`config.mk`:
```
export PLATFORM = asap7
export DESIGN_NAME = rx_frame_ctrl
export DESIGN_NICKNAME = d
export VERILOG_FILES = /design/src/rtl/rx_frame_ctrl_pkg.sv /design/src/rtl/rx_frame_ctrl_bit_counter.sv /design/src/rtl/rx_frame_ctrl.sv
export SDC_FILE = /design/constraint.sdc
export NUM_CORES = 1
export LEC_CHECK = 0
export BUFFER_PORTS_ARGS = -buffer_cell BUFx2_ASAP7_75t_R
export CAP_MARGIN = 20
export CORE_UTILIZATION = 25
export CORNER = WC
export CTS_CLUSTER_SIZE = 14
export DETAILED_ROUTE_END_ITERATION = 6
export GPL_TIMING_DRIVEN = 1
export PLACE_DENSITY = 0.53
export SLEW_MARGIN = 20
export SYNTH_ARGS = -nofsm -noshare
export SYNTH_HDL_FRONTEND = slang
export SYNTH_HIERARCHICAL = 1
export SYNTH_MINIMUM_KEEP_SIZE = 0
export SYNTH_SLANG_ARGS = --single-unit
```
`constraint.sdc`:
```
# times in ps, capacitances in fF
create_clock -name clk -period 920 [get_ports clk]
set_input_delay 138 -clock clk [delete_from_list [all_inputs] [get_ports clk]]
set_output_delay 138 -clock clk [all_outputs]
set_load 5 [all_outputs]
```
`src/rtl/rx_frame_ctrl_pkg.sv`:
```
// Shared UART receive definitions: FSM state encoding and bit timing.
// Used by the rx frame controller and its bit counter.
package rx_frame_ctrl_pkg;

    typedef enum logic [2:0] {
        IDLE   = 3'd0,
        START  = 3'd1,
        DATA   = 3'd2,
        PARITY = 3'd3,
        STOP   = 3'd4
    } state_t;

    localparam int BITS_PER_SAMPLE = 16;
    localparam int DEF_SAMPLE_PT   = 7;

endpackage

```
`src/rtl/rx_frame_ctrl_bit_counter.sv`:
```
// Data bit index counter for the rx frame controller.
// Cleared on start-bit confirmation, stepped once per sampled data bit.
module rx_bit_counter #(
    parameter int DATA_BITS = 8
) (
    input  logic clk,
    input  logic rst,
    input  logic clr,
    input  logic inc,
    output logic done
);

    localparam int IW = (DATA_BITS > 1) ? $clog2(DATA_BITS) : 1;

    logic [IW-1:0] cnt;

    always_ff @(posedge clk) begin
        if (rst) begin
            cnt <= '0;
        end else if (clr) begin
            cnt <= '0;
        end else if (inc) begin
            cnt <= cnt + 1'b1;
        end
    end

    assign done = (cnt == IW'(DATA_BITS - 1));

endmodule

```
`src/rtl/rx_frame_ctrl.sv`:
```
// UART receive frame controller: start detect, mid-bit sampling, stop check.
// Define RX_PARITY_EN to add an even-parity bit between data and stop.
module rx_frame_ctrl
    import rx_frame_ctrl_pkg::*;
#(
    parameter int DATA_BITS   = 8,
    parameter int SAMPLE_PT   = DEF_SAMPLE_PT,
    parameter int SYNC_STAGES = 2
) (
    input  logic                 clk,
    input  logic                 rst,
    input  logic                 rx_in,
    input  logic [3:0]           bsc_count,
    output logic                 bsc_en,
    output logic [DATA_BITS-1:0] data_out,
    output logic                 data_valid,
    output logic                 frame_err,
    output logic                 parity_err,
    output logic                 busy
);

    logic [SYNC_STAGES-1:0] sync_q;
    logic                   rx_s;
    logic                   samp;

    state_t                 state_q, state_n;
    logic [DATA_BITS-1:0]   shift_q, shift_n;
    logic [DATA_BITS-1:0]   dout_n;
    logic [DATA_BITS:0]     shift_ext;
    logic                   dv_n, fe_n, pe_n;
    logic                   bit_clr, bit_inc, bit_done;
    logic                   par_bad;

    // Idle-high line: reset to 1 so reset release never looks like a start bit.
    always_ff @(posedge clk) begin
        if (rst) begin
            sync_q <= '1;
        end else begin
            sync_q <= {sync_q[SYNC_STAGES-2:0], rx_in};
        end
    end

    assign rx_s      = sync_q[SYNC_STAGES-1];
    assign samp      = bsc_en && (bsc_count == 4'(SAMPLE_PT));
    assign shift_ext = {rx_s, shift_q};

`ifdef RX_PARITY_EN
    logic par_q, par_n;

    always_ff @(posedge clk) begin
        if (rst) begin
            par_q <= 1'b0;
        end else begin
            par_q <= par_n;
        end
    end

    assign par_bad = par_q ^ (^shift_q);
`else
    assign par_bad = 1'b0;
`endif

    rx_bit_counter #(
        .DATA_BITS(DATA_BITS)
    ) u_bit_cnt (
        .clk (clk),
        .rst (rst),
        .clr (bit_clr),
        .inc (bit_inc),
        .done(bit_done)
    );

    always_comb begin
        state_n = state_q;
        shift_n = shift_q;
        dout_n  = data_out;
        dv_n    = 1'b0;
        fe_n    = 1'b0;
        pe_n    = 1'b0;
        bit_clr = 1'b0;
        bit_inc = 1'b0;
`ifdef RX_PARITY_EN
        par_n   = par_q;
`endif
        unique case (state_q)
            IDLE: begin
                if (!rx_s) state_n = START;
            end
            START: begin
                if (samp) begin
                    if (!rx_s) begin
                        state_n = DATA;
                        bit_clr = 1'b1;
                    end else begin
                        state_n = IDLE;
                    end
                end
            end
            DATA: begin
                if (samp) begin
                    shift_n = shift_ext[DATA_BITS:1];
                    bit_inc = 1'b1;
                    if (bit_done) begin
`ifdef RX_PARITY_EN
                        state_n = PARITY;
`else
                        state_n = STOP;
`endif
                    end
                end
            end
`ifdef RX_PARITY_EN
            PARITY: begin
                if (samp) begin
                    par_n   = rx_s;
                    state_n = STOP;
                end
            end
`endif
            STOP: begin
                if (samp) begin
                    fe_n    = !rx_s;
                    pe_n    = par_bad;
                    dv_n    = rx_s && !par_bad;
                    state_n = IDLE;
                    if (rx_s && !par_bad) dout_n = shift_q;
                end
            end
            default: state_n = IDLE;
        endcase
    end

    always_ff @(posedge clk) begin
        if (rst) begin
            state_q    <= IDLE;
            shift_q    <= '0;
            data_out   <= '0;
            data_valid <= 1'b0;
            frame_err  <= 1'b0;
            parity_err <= 1'b0;
            bsc_en     <= 1'b0;
            busy       <= 1'b0;
        end else begin
            state_q    <= state_n;
            shift_q    <= shift_n;
            data_out   <= dout_n;
            data_valid <= dv_n;
            frame_err  <= fe_n;
            parity_err <= pe_n;
            bsc_en     <= (state_n != IDLE);
            busy       <= (state_n != IDLE);
        end
    end

endmodule

```
==> reports/summary.txt, run 1 <==
Post-route DRC -> 0
Layout cell share with drive strength beyond 1 -> 38.7%
Routed vias -> 1,012
Drt total wl -> 244 microns
Switching power -> 9.75 uW
Clock Root Buffer -> BUFx2
HPWL Detailed -> 187 microns
Hold depth -> 1
DR WL/cell -> 1.20 microns
Cell Area, Placed -> 19.4 sq um
Peak supply drop -> 745 uV
Commonest non-fill, non-tap cell in the layout -> DFFHQNx1
CP max FO -> 3
Static Leakage -> 254 nW
Num CTS Buffers -> 3
Most frequent cells in the layout -> DFFHQNx1, INVx1, BUFx2, NAND2x1, OA211x2
Syn Area/Cell -> 0.131 sq um
Synthesized area -> 18.0 sq um
Worst setup EP type -> output pin
Syn nets -> 145
Worst r2r src -> state_q[1]$_SDFF_PP0_
Die height -> 10.5 microns
Max-slew headroom -> 45.7%
Ys Warns -> 33
Final ANT Viol Nets -> 0
Clock tree buffer depth -> 2
Status -> finished clean
CP Data Required Time -> 782 ps
CTS clk-pin slew, worst paths -> 75 ps
Hold Vio Cnt, Final -> 0
Post-Syn Instances -> 138
Fill count -> 316
Critical path arrival -> 252 ps
RSZ-0062 raised after global routing -> false
Worst-Margin Slew -> 174 ps
Max Clk Rate -> 2.56 GHz
Final max-slew violation count -> 0
Period utilisation layout -> 42.4%
Hold WC Path Type -> reg -> reg
Crit Path Class -> reg -> out
Min cycle time layout -> 390 ps
Register bit total from synthesis -> 27
Flop pwr share -> 56.0%
Setup crit start -> busy$_SDFF_PP0_
# IOs -> 20
PwrDens -> 2460 mW/mm^2
Initial drt markers -> 8
Sequential fraction of the synthesis area -> 43.7%
Int Power -> 39.4 uW
Net Sw Frac -> 19.7%
CTS tree -> done
Layout Area Growth over Synthesis -> 11.4%
Power Total -> 49.4 uW
Critical hold path startpoint -> sync_q[0]$_SDFF_PP1_
Die area -> 110 sq um
# setup viols final -> 0
Clock Latency Late Sink -> 78 ps
Reg2Reg Depth -> 7
Worst setup SP type -> flop
Non-filler cells, final -> 204
Placement Rows -> 31
Synth unique cells -> 28
Initial core utilization -> 25.6%
Max cap viols -> 0
Post_cts resized -> 0
Placer Congestion -> 0.530
DR pass1 iterations -> 3
R2R Setup Slk -> 534 ps
CTS Sinks -> 27
R2r endpoint -> u_bit_cnt/cnt[2]$_SDFFE_PP0P_
Setup TNS -> 0 ps
Post-CTS Hold Buffers -> 0
Htree depth -> 1
Placed cells -> 200
Drt via density -> 4.96
Grt ovf -> 0
Vias in the first global route -> 938
Largest net degree at the start of global routing -> 21
Die W -> 10.5 microns
Gate power share -> 4.5%
Hold endpoint -> sync_q[1]$_SDFF_PP1_
Core outline area -> 70.5 sq um
PortBufs -> 18
Postcts setup bufs -> 0
Antenna cell count -> 0
Total track usage -> 2.89%
Clk_skew -> 9.90 ps
Fin nets -> 150
Clock power share -> 39.5%
Final instance area -> 20.1 sq um
First-pass GRT wire length -> 408 microns
[area by class of cell]
| class | instances | area [sq um] | area share (%) |
|---|---|---|---|
| sequential | 27 | 7.87 | 39.2 |
| multi-input combinational | 64 | 7.01 | 34.9 |
| tap | 62 | 1.81 | 9.01 |
| inverter | 28 | 1.37 | 6.83 |
| timing repair buffer | 18 | 1.31 | 6.54 |
| clock buffer | 4 | 0.656 | 3.27 |
| tie | 1 | 0.0437 | 0.218 |
[logic make-up (layout without fill, tap and decap cells)]
family | Yosys count | after routing | synth area share (%)
flip-flops | 27 | 27 | 43.7
other | 1 | 1 | 0.243
buffers and inverters | 46 | 50 | 17.2
AO/OA/AOI/OAI | 27 | 27 | 16.7
AND/OR/NAND/NOR | 36 | 36 | 21.4
XOR/XNOR | 1 | 1 | 0.890
[metrics by stage]
step	setup WS, ps	hold WS, ps	util (%)
3_3_place_gp	472	67.7	27.5
3_5_place_dp	472	68.9	27.5
4_1_cts	524	67.1	28.5
2_1_floorplan	505	67.4	-
6_report	530	66.4	28.5
5_1_grt	516	68.7	28.5
[worst max-delay path, cell delays in order, from the launching register on]
cell	delay (ps)
DFFHQNx1	111
INVx4	20
BUFx2	43
[registers in the layout (all words and copies together), names as in the netlist]
register / flops
data_out: 8
shift_q: 8
state_q: 3
u_bit_cnt/cnt: 3
sync_q: 2
busy: 1
data_valid: 1
frame_err: 1
[cell usage after synthesis, drive strengths merged]
cell type	instances	area, sq um
AND5	2	0.583
AO21	5	0.437
NOR2	1	0.0875
TIELO	1	0.0437
AND4	3	0.306
OA21	4	0.408
OR3	2	0.190
AOI21	4	0.467
AND3	3	0.379
NAND2	17	1.55
DFFHQN	27	7.87
OR4	3	0.321
OR2	3	0.262
BUF	18	1.72
XOR2	1	0.160
AND2	2	0.175
OA211	13	1.52
AOI211	1	0.175
INV	28	1.37
[layer usage]
layer  track usage [%]  vias up  wire length (microns)
M5               0.841        0                      4
M4                2.06       10                     29
M3                4.64       49                     98
M2                6.78      516                    111
M1                   -      437                      -
M6                   0        0                      0
M7                   0        -                      0
[power by group through the flow]
stage,clock network [mW],registers [mW],logic [mW]
3_5_place_dp,0,0.0288,0.00227
3_3_place_gp,0,0.0288,0.00227
2_1_floorplan,0,0.0288,0.00176
6_report,0.0195,0.0277,0.00224
4_1_cts,0.0200,0.0277,0.00227
5_1_grt,0.0207,0.0277,0.00239
[worst max path at each step]
stage                                          endpoint  slack (ps)  cells past startpoint
after global placement    u_bit_cnt/cnt[0]$_SDFFE_PP0P_         472                      8
final                                              busy         530                      2
after CTS                                          busy         524                      2
after floorplan                data_out[1]$_SDFFE_PP0P_         505                      6
after global routing                             bsc_en         516                      2
after detailed placement  u_bit_cnt/cnt[0]$_SDFFE_PP0P_         472                      8
Note: power is estimated with default switching activity, not from simulation.
==> run 2, diff against run 1 <==
==> constraint.sdc (replaced) <==
# times in ps, capacitances in fF
create_clock -name clk -period 400 [get_ports clk]
set_input_delay 60 -clock clk [delete_from_list [all_inputs] [get_ports clk]]
set_output_delay 60 -clock clk [all_outputs]
set_load 5 [all_outputs]
==> run 2 against run 1 <==
- critical path depth is 5 higher
- via count is 1.6% lower
- hold slack worse by 60 ps
- first-iteration DRC count grew to 5.4 times the previous value
- non-clock buffer count is 3 higher
- clock skew is 1.9 ps lower
- register-to-register slack worse by 500 ps
- clock power is 68% higher
- global-route usage is 0.21 points higher
- final cell count is 1.5% higher
- utilization hardly changed
- total power is 110% higher
==> reports/summary.txt, run 2 (synthesis gave the netlist of run 1 again) <==
Status -> finished clean
RSZ-0062 raised after global routing -> false
Placement Rows -> 31 (unchanged)
Grt ovf -> 0 (unchanged)
Max cap viols -> 0 (unchanged)
HPWL Detailed -> 192 microns (+2.7%)
CTS clk-pin slew, worst paths -> 70 ps (-5 ps)
Htree depth -> 1 (unchanged)
Critical path arrival -> 420 ps (+168 ps)
Drt via density -> 4.81 (-3.0%)
PwrDens -> 5060 mW/mm^2 (+110%)
Largest net degree at the start of global routing -> 16 (-24%)
Initial drt markers -> 43 (+35)
Power Total -> 101 uW (+110%)
Final max-slew violation count -> 0 (unchanged)
Worst setup EP type -> flop
Num CTS Buffers -> 3 (unchanged)
Fill count -> 329 (+4.1%)
Die height -> 10.5 microns (unchanged)
Min cycle time layout -> 364 ps
Routed vias -> 996 (-1.6%)
Die W -> 10.5 microns (unchanged)
CP max FO -> 12 (+9)
Hold depth -> 2 (+1)
Clk_skew -> 8.00 ps (-1.90 ps)
Antenna cell count -> 0 (unchanged)
Hold Vio Cnt, Final -> 0 (unchanged)
Most frequent cells in the layout -> DFFHQNx1, INVx1, BUFx2, NAND2x1, OA211x2
Crit Path Class -> reg -> reg
DR WL/cell -> 1.22 microns (+1.8%)
Final ANT Viol Nets -> 0 (unchanged)
First-pass GRT wire length -> 436 microns (+6.9%)
Commonest non-fill, non-tap cell in the layout -> DFFHQNx1
Hold endpoint -> sync_q[0]$_SDFF_PP1_
Biggest regs -> data_out (8), shift_q (8)
Worst setup SP type -> flop
Worst-Margin Slew -> 75.2 ps (-98.7 ps)
Max Clk Rate -> 2.75 GHz
Placer Congestion -> 0.534 (+0.89%)
Fin nets -> 153 (+2.0%)
Post_cts resized -> 0 (unchanged)
Critical hold path startpoint -> rx_in
M4 WL -> 22 microns (-24%)
CP Data Required Time -> 456 ps (-326 ps)
R2r endpoint -> u_bit_cnt/cnt[2]$_SDFFE_PP0P_
R2R Setup Slk -> 36 ps (-498 ps)
Setup TNS -> 0 ps (unchanged)
Peak supply drop -> 1340 uV (+79%)
M3 wire length -> 102 microns (+4.1%)
Layout Area Growth over Synthesis -> 11.3% (about the same)
Vias in the first global route -> 986 (+5.1%)
Initial core utilization -> 25.6% (unchanged)
Reg2Reg Depth -> 7 (unchanged)
Static Leakage -> 253 nW (-0.57%)
PortBufs -> 18 (unchanged)
Max-slew headroom -> 76.5% (+31 points)
Period utilisation layout -> 91.0%
CTS Sinks -> 27 (unchanged)
Wire length on M2 -> 121 microns (+9.0%)
Die area -> 110 sq um (unchanged)
Postcts setup bufs -> 0 (unchanged)
Clock tree buffer depth -> 2 (unchanged)
CTS tree -> done
Hold WC Path Type -> in -> reg
Worst r2r src -> state_q[1]$_SDFF_PP0_
# IOs -> 20 (unchanged)
Clock Latency Late Sink -> 76 ps (-2 ps)
Drt total wl -> 252 microns (+3.3%)
Core outline area -> 70.5 sq um (unchanged)
Total track usage -> 3.10% (+0.21 points)
Clock Root Buffer -> BUFx2
Setup ws final -> 36.0 ps (-494 ps)
# setup viols final -> 0 (unchanged)
Setup slack at placement -> 46.2 ps (-426 ps)
Post-CTS Hold Buffers -> 0 (unchanged)
Layout cell share with drive strength beyond 1 -> 40.0% (+1.3 points)
DR pass1 iterations -> 4 (+1)
Post-route DRC -> 0 (unchanged)
[run 2: how the worst max path moves through the flow]
stage | startpoint | to | slack, ps | cells after the start
after CTS | state_q[1]$_SDFF_PP0_ | u_bit_cnt/cnt[2]$_SDFFE_PP0P_ | 35 | 7
after global placement | bsc_count[3] | u_bit_cnt/cnt[0]$_SDFFE_PP0P_ | 49 | 8
after detailed placement | bsc_count[1] | data_out[1]$_SDFFE_PP0P_ | 46 | 6
after floorplan | busy$_SDFF_PP0_ | u_bit_cnt/cnt[0]$_SDFFE_PP0P_ | 31 | 7
after global routing | state_q[1]$_SDFF_PP0_ | u_bit_cnt/cnt[2]$_SDFFE_PP0P_ | 22 | 7
final | state_q[1]$_SDFF_PP0_ | u_bit_cnt/cnt[2]$_SDFFE_PP0P_ | 36 | 7
[run 2: final cells by class]
class                   instances  area (sq um)  share of cell area [%]
tie cells                       1        0.0437                   0.218
well taps                      62          1.81                    9.01
inverters                      28          1.37                    6.83
multi-input cells              64          7.01                    35.0
repair buffers                 21          1.53                    7.63
clock buffers                   4         0.423                    2.11
flip-flops and latches         27          7.87                    39.2
[run 2: metal layers]
layer | global-route usage, % | vias to the layer above | part of all wire, %
M7 | 0 | - | 0
M6 | 0 | 0 | 0
M5 | 0.765 | 0 | 2.0
M4 | 2.02 | 7 | 8.7
M3 | 5.21 | 39 | 40
M2 | 7.31 | 507 | 48
M1 | - | 443 | -
[run 2: power breakdown]
part / total [mW] / internal, mW / leakage (nW) / switching, mW
logic: 0.00526 / 0.00206 / 176 / 0.00302
clock network: 0.0328 / 0.0143 / 7.07 / 0.0184
registers: 0.0634 / 0.0630 / 69.5 / 0.000414
[run 2: stage by stage]
stage / instances / hold WS (ps) / area [sq um] / util, %
2_1_floorplan: 138 / 67.4 / 18.0 / -
3_3_place_gp: 203 / 68.3 / 19.6 / 27.9
3_5_place_dp: 203 / 69.1 / 19.6 / 27.9
4_1_cts: 207 / 3.93 / 20.1 / 28.5
5_1_grt: 207 / 0.872 / 20.1 / 28.5
6_report: 207 / 6.30 / 20.1 / 28.5
[run 2: worst max-delay path, cell delays in order, from the launching register on]
cell and delay (ps):
DFFHQNx1 111, INVx1 28, AND3x1 61, NAND2x2 28, INVx6 25, INVx2 15, OR4x1 54, AOI21x1 20
==> run 3, diff against run 2 <==
--- a/config.mk
+++ b/config.mk
@@ -7,12 +7,12 @@
 export LEC_CHECK = 0
 export BUFFER_PORTS_ARGS = -buffer_cell BUFx2_ASAP7_75t_R
 export CAP_MARGIN = 20
-export CORE_UTILIZATION = 25
+export CORE_UTILIZATION = 50
 export CORNER = WC
 export CTS_CLUSTER_SIZE = 14
 export DETAILED_ROUTE_END_ITERATION = 6
 export GPL_TIMING_DRIVEN = 1
-export PLACE_DENSITY = 0.53
+export PLACE_DENSITY = 0.83
 export SLEW_MARGIN = 20
 export SYNTH_ARGS = -nofsm -noshare
 export SYNTH_HDL_FRONTEND = slang
==> run 3 against run 2 <==
- die area down 42%
- wire length fell by 4.8%
- cell area down 2.1%
- clock power grew 36%
- utilization rose by 30 points
- clock skew fell by 2.6 ps
- total power is 12% higher
- final cell count fell by 10%
- via count increased by 6.0%
- setup slack gained 2.3 ps
- count of clock-buffer cells in the layout unchanged
==> reports/summary.txt, run 3 (synthesis gave the netlist of run 1 again) <==
CP Buf/Inv Count -> 2 (-1)
Grt ovf -> 0 (unchanged)
Die area -> 64.0 sq um (-42%)
Post-CTS Hold Buffers -> 0 (unchanged)
DR WL/cell -> 1.29 microns (+6.0%)
Final ANT Viol Nets -> 0 (unchanged)
Critical path arrival -> 421 ps (about the same)
Routed vias -> 1,056 (+6.0%)
Static Leakage -> 257 nW (+1.6%)
Antenna cell count -> 0 (unchanged)
CTS tree -> done
Layout Area Growth over Synthesis -> 8.98%
Post-route DRC -> 0 (unchanged)
First-pass GRT wire length -> 433 microns (-0.69%)
Non-filler cells, final -> 186 (-10%)
CP Data Required Time -> 459 ps (+3 ps)
CTS clk-pin slew, worst paths -> 68 ps (-2 ps)
Cell Area, Placed -> 19.0 sq um (-3.3%)
Commonest non-fill, non-tap cell in the layout -> DFFHQNx1
Crit Path Class -> reg -> reg
Core outline area -> 33.7 sq um (-52%)
Clock Latency Late Sink -> 75 ps (about the same)
Htree depth -> 1 (unchanged)
Setup TNS -> 0 ps (unchanged)
Clk_skew -> 5.41 ps (-2.60 ps)
PwrDens -> 5770 mW/mm^2 (+14%)
Multi-input gate area -> 7.01 sq um (unchanged)
PortBufs -> 18 (unchanged)
Num CTS Buffers -> 3 (unchanged)
Drt total wl -> 240 microns (-4.8%)
DR pass1 iterations -> 2 (-2)
Fin nets -> 152 (-0.65%)
Hold Vio Cnt, Final -> 0 (unchanged)
Fill count -> 162 (-51%)
# setup viols final -> 0 (unchanged)
Worst-Margin Slew -> 75.5 ps (+0.259 ps)
Hold WC Path Type -> in -> reg
Max-slew headroom -> 76.4% (-0.081 points)
Worst setup EP type -> flop
Initial drt markers -> 22 (-49%)
Crit-path cells -> INVx1, AND3x1, NAND2x2, BUFx2, NAND2x1, OA211x2
RSZ-0062 raised after global routing -> false
Die height -> 8.00 microns (-24%)
Placer Congestion -> 0.486 (-8.9%)
Critical path's top delay family -> flip-flops
HPWL Detailed -> 186 microns (-2.9%)
Clock tree buffer depth -> 2 (unchanged)
CTS Sinks -> 27 (unchanged)
Status -> finished clean
Most frequent cells in the layout -> DFFHQNx1, INVx1, BUFx2, NAND2x1, OA211x2
Period utilisation layout -> 90.4% (-0.58 points)
Final max-slew violation count -> 0 (unchanged)
Layout cell share with drive strength beyond 1 -> 39.6% (-0.42 points)
Register Area -> 7.87 sq um (unchanged)
# IOs -> 20 (unchanged)
Final instance area -> 19.6 sq um (-2.1%)
Max cap viols -> 0 (unchanged)
Critical Path Max Stage Delay -> 112 ps (about the same)
Post_cts resized -> 0 (unchanged)
Drt via density -> 5.68 (+18%)
Placement Rows -> 21 (-32%)
Peak supply drop -> 2220 uV (+66%)
Total track usage -> 5.06% (+2.0 points)
Postcts setup bufs -> 0 (unchanged)
Min cycle time layout -> 362 ps (-2.33 ps)
Clock Root Buffer -> BUFx2
Max Clk Rate -> 2.76 GHz (+0.64%)
CP max FO -> 8 (-4)
Worst setup SP type -> flop
Worst path slowest cell -> DFFHQNx1
Biggest regs -> data_out (8), shift_q (8)
Placed cells -> 182 (-10%)
Initial core utilization -> 53.5% (+28 points)
Die W -> 8.00 microns (-24%)
Vias in the first global route -> 1,016 (+3.0%)
Largest net degree at the start of global routing -> 17 (+1)
run 3: layout make-up:
cell class                 count  area share [%]
tap                           42            6.24
tie                            1           0.223
timing repair buffer          20            7.42
multi-input combinational     64            35.7
clock buffer                   4            3.34
inverter                      28            6.98
sequential                    27            40.1
run 3: worst paths after layout:
kind	startpoint	to	slack, ps	cells after the start
max	state_q[1]$_SDFF_PP0_	shift_q[6]$_SDFFE_PP0P_	38	6
min	rx_in	sync_q[0]$_SDFF_PP1_	7	2
max reg2reg	state_q[1]$_SDFF_PP0_	shift_q[6]$_SDFFE_PP0P_	38	6
min reg2reg	sync_q[0]$_SDFF_PP1_	sync_q[1]$_SDFF_PP1_	66	1
run 3: routing by layer:
layer  up-vias  wire length, microns  global-route usage, %
M1         441                     -                      -
M7           -                     0                      0
M6           0                     0                      0
M5           0                     8                   2.57
M3          46                   111                   9.75
M4           8                    12                  0.691
M2         561                   108                   11.7
run 3: stage by stage:
stage               util [%]  worst slack [ps]  total power [mW]  hold slack (ps)
floorplan                  -              30.8            0.0699             67.4
global placement        56.4              51.0            0.0711             68.1
detailed placement      56.4              44.9            0.0712             68.1
CTS                     58.3              41.7             0.114             5.01
global route            58.3              29.9             0.116            0.757
finish                  58.3              38.3             0.113             6.57
run 3: worst reg2reg max path: cells and delay by family, from the launching register on:
kind	cells	stage delay [ps]
flip-flops	1	112
AND/OR/NAND/NOR	3	110
buffers and inverters	2	84
AO/OA/AOI/OAI	1	41
run 3: power breakdown:
group / internal, mW / switching (mW)
Clock: 0.0257 / 0.0189
Combinational: 0.00199 / 0.00291
Sequential: 0.0630 / 0.000491
Total: 0.0907 / 0.0223
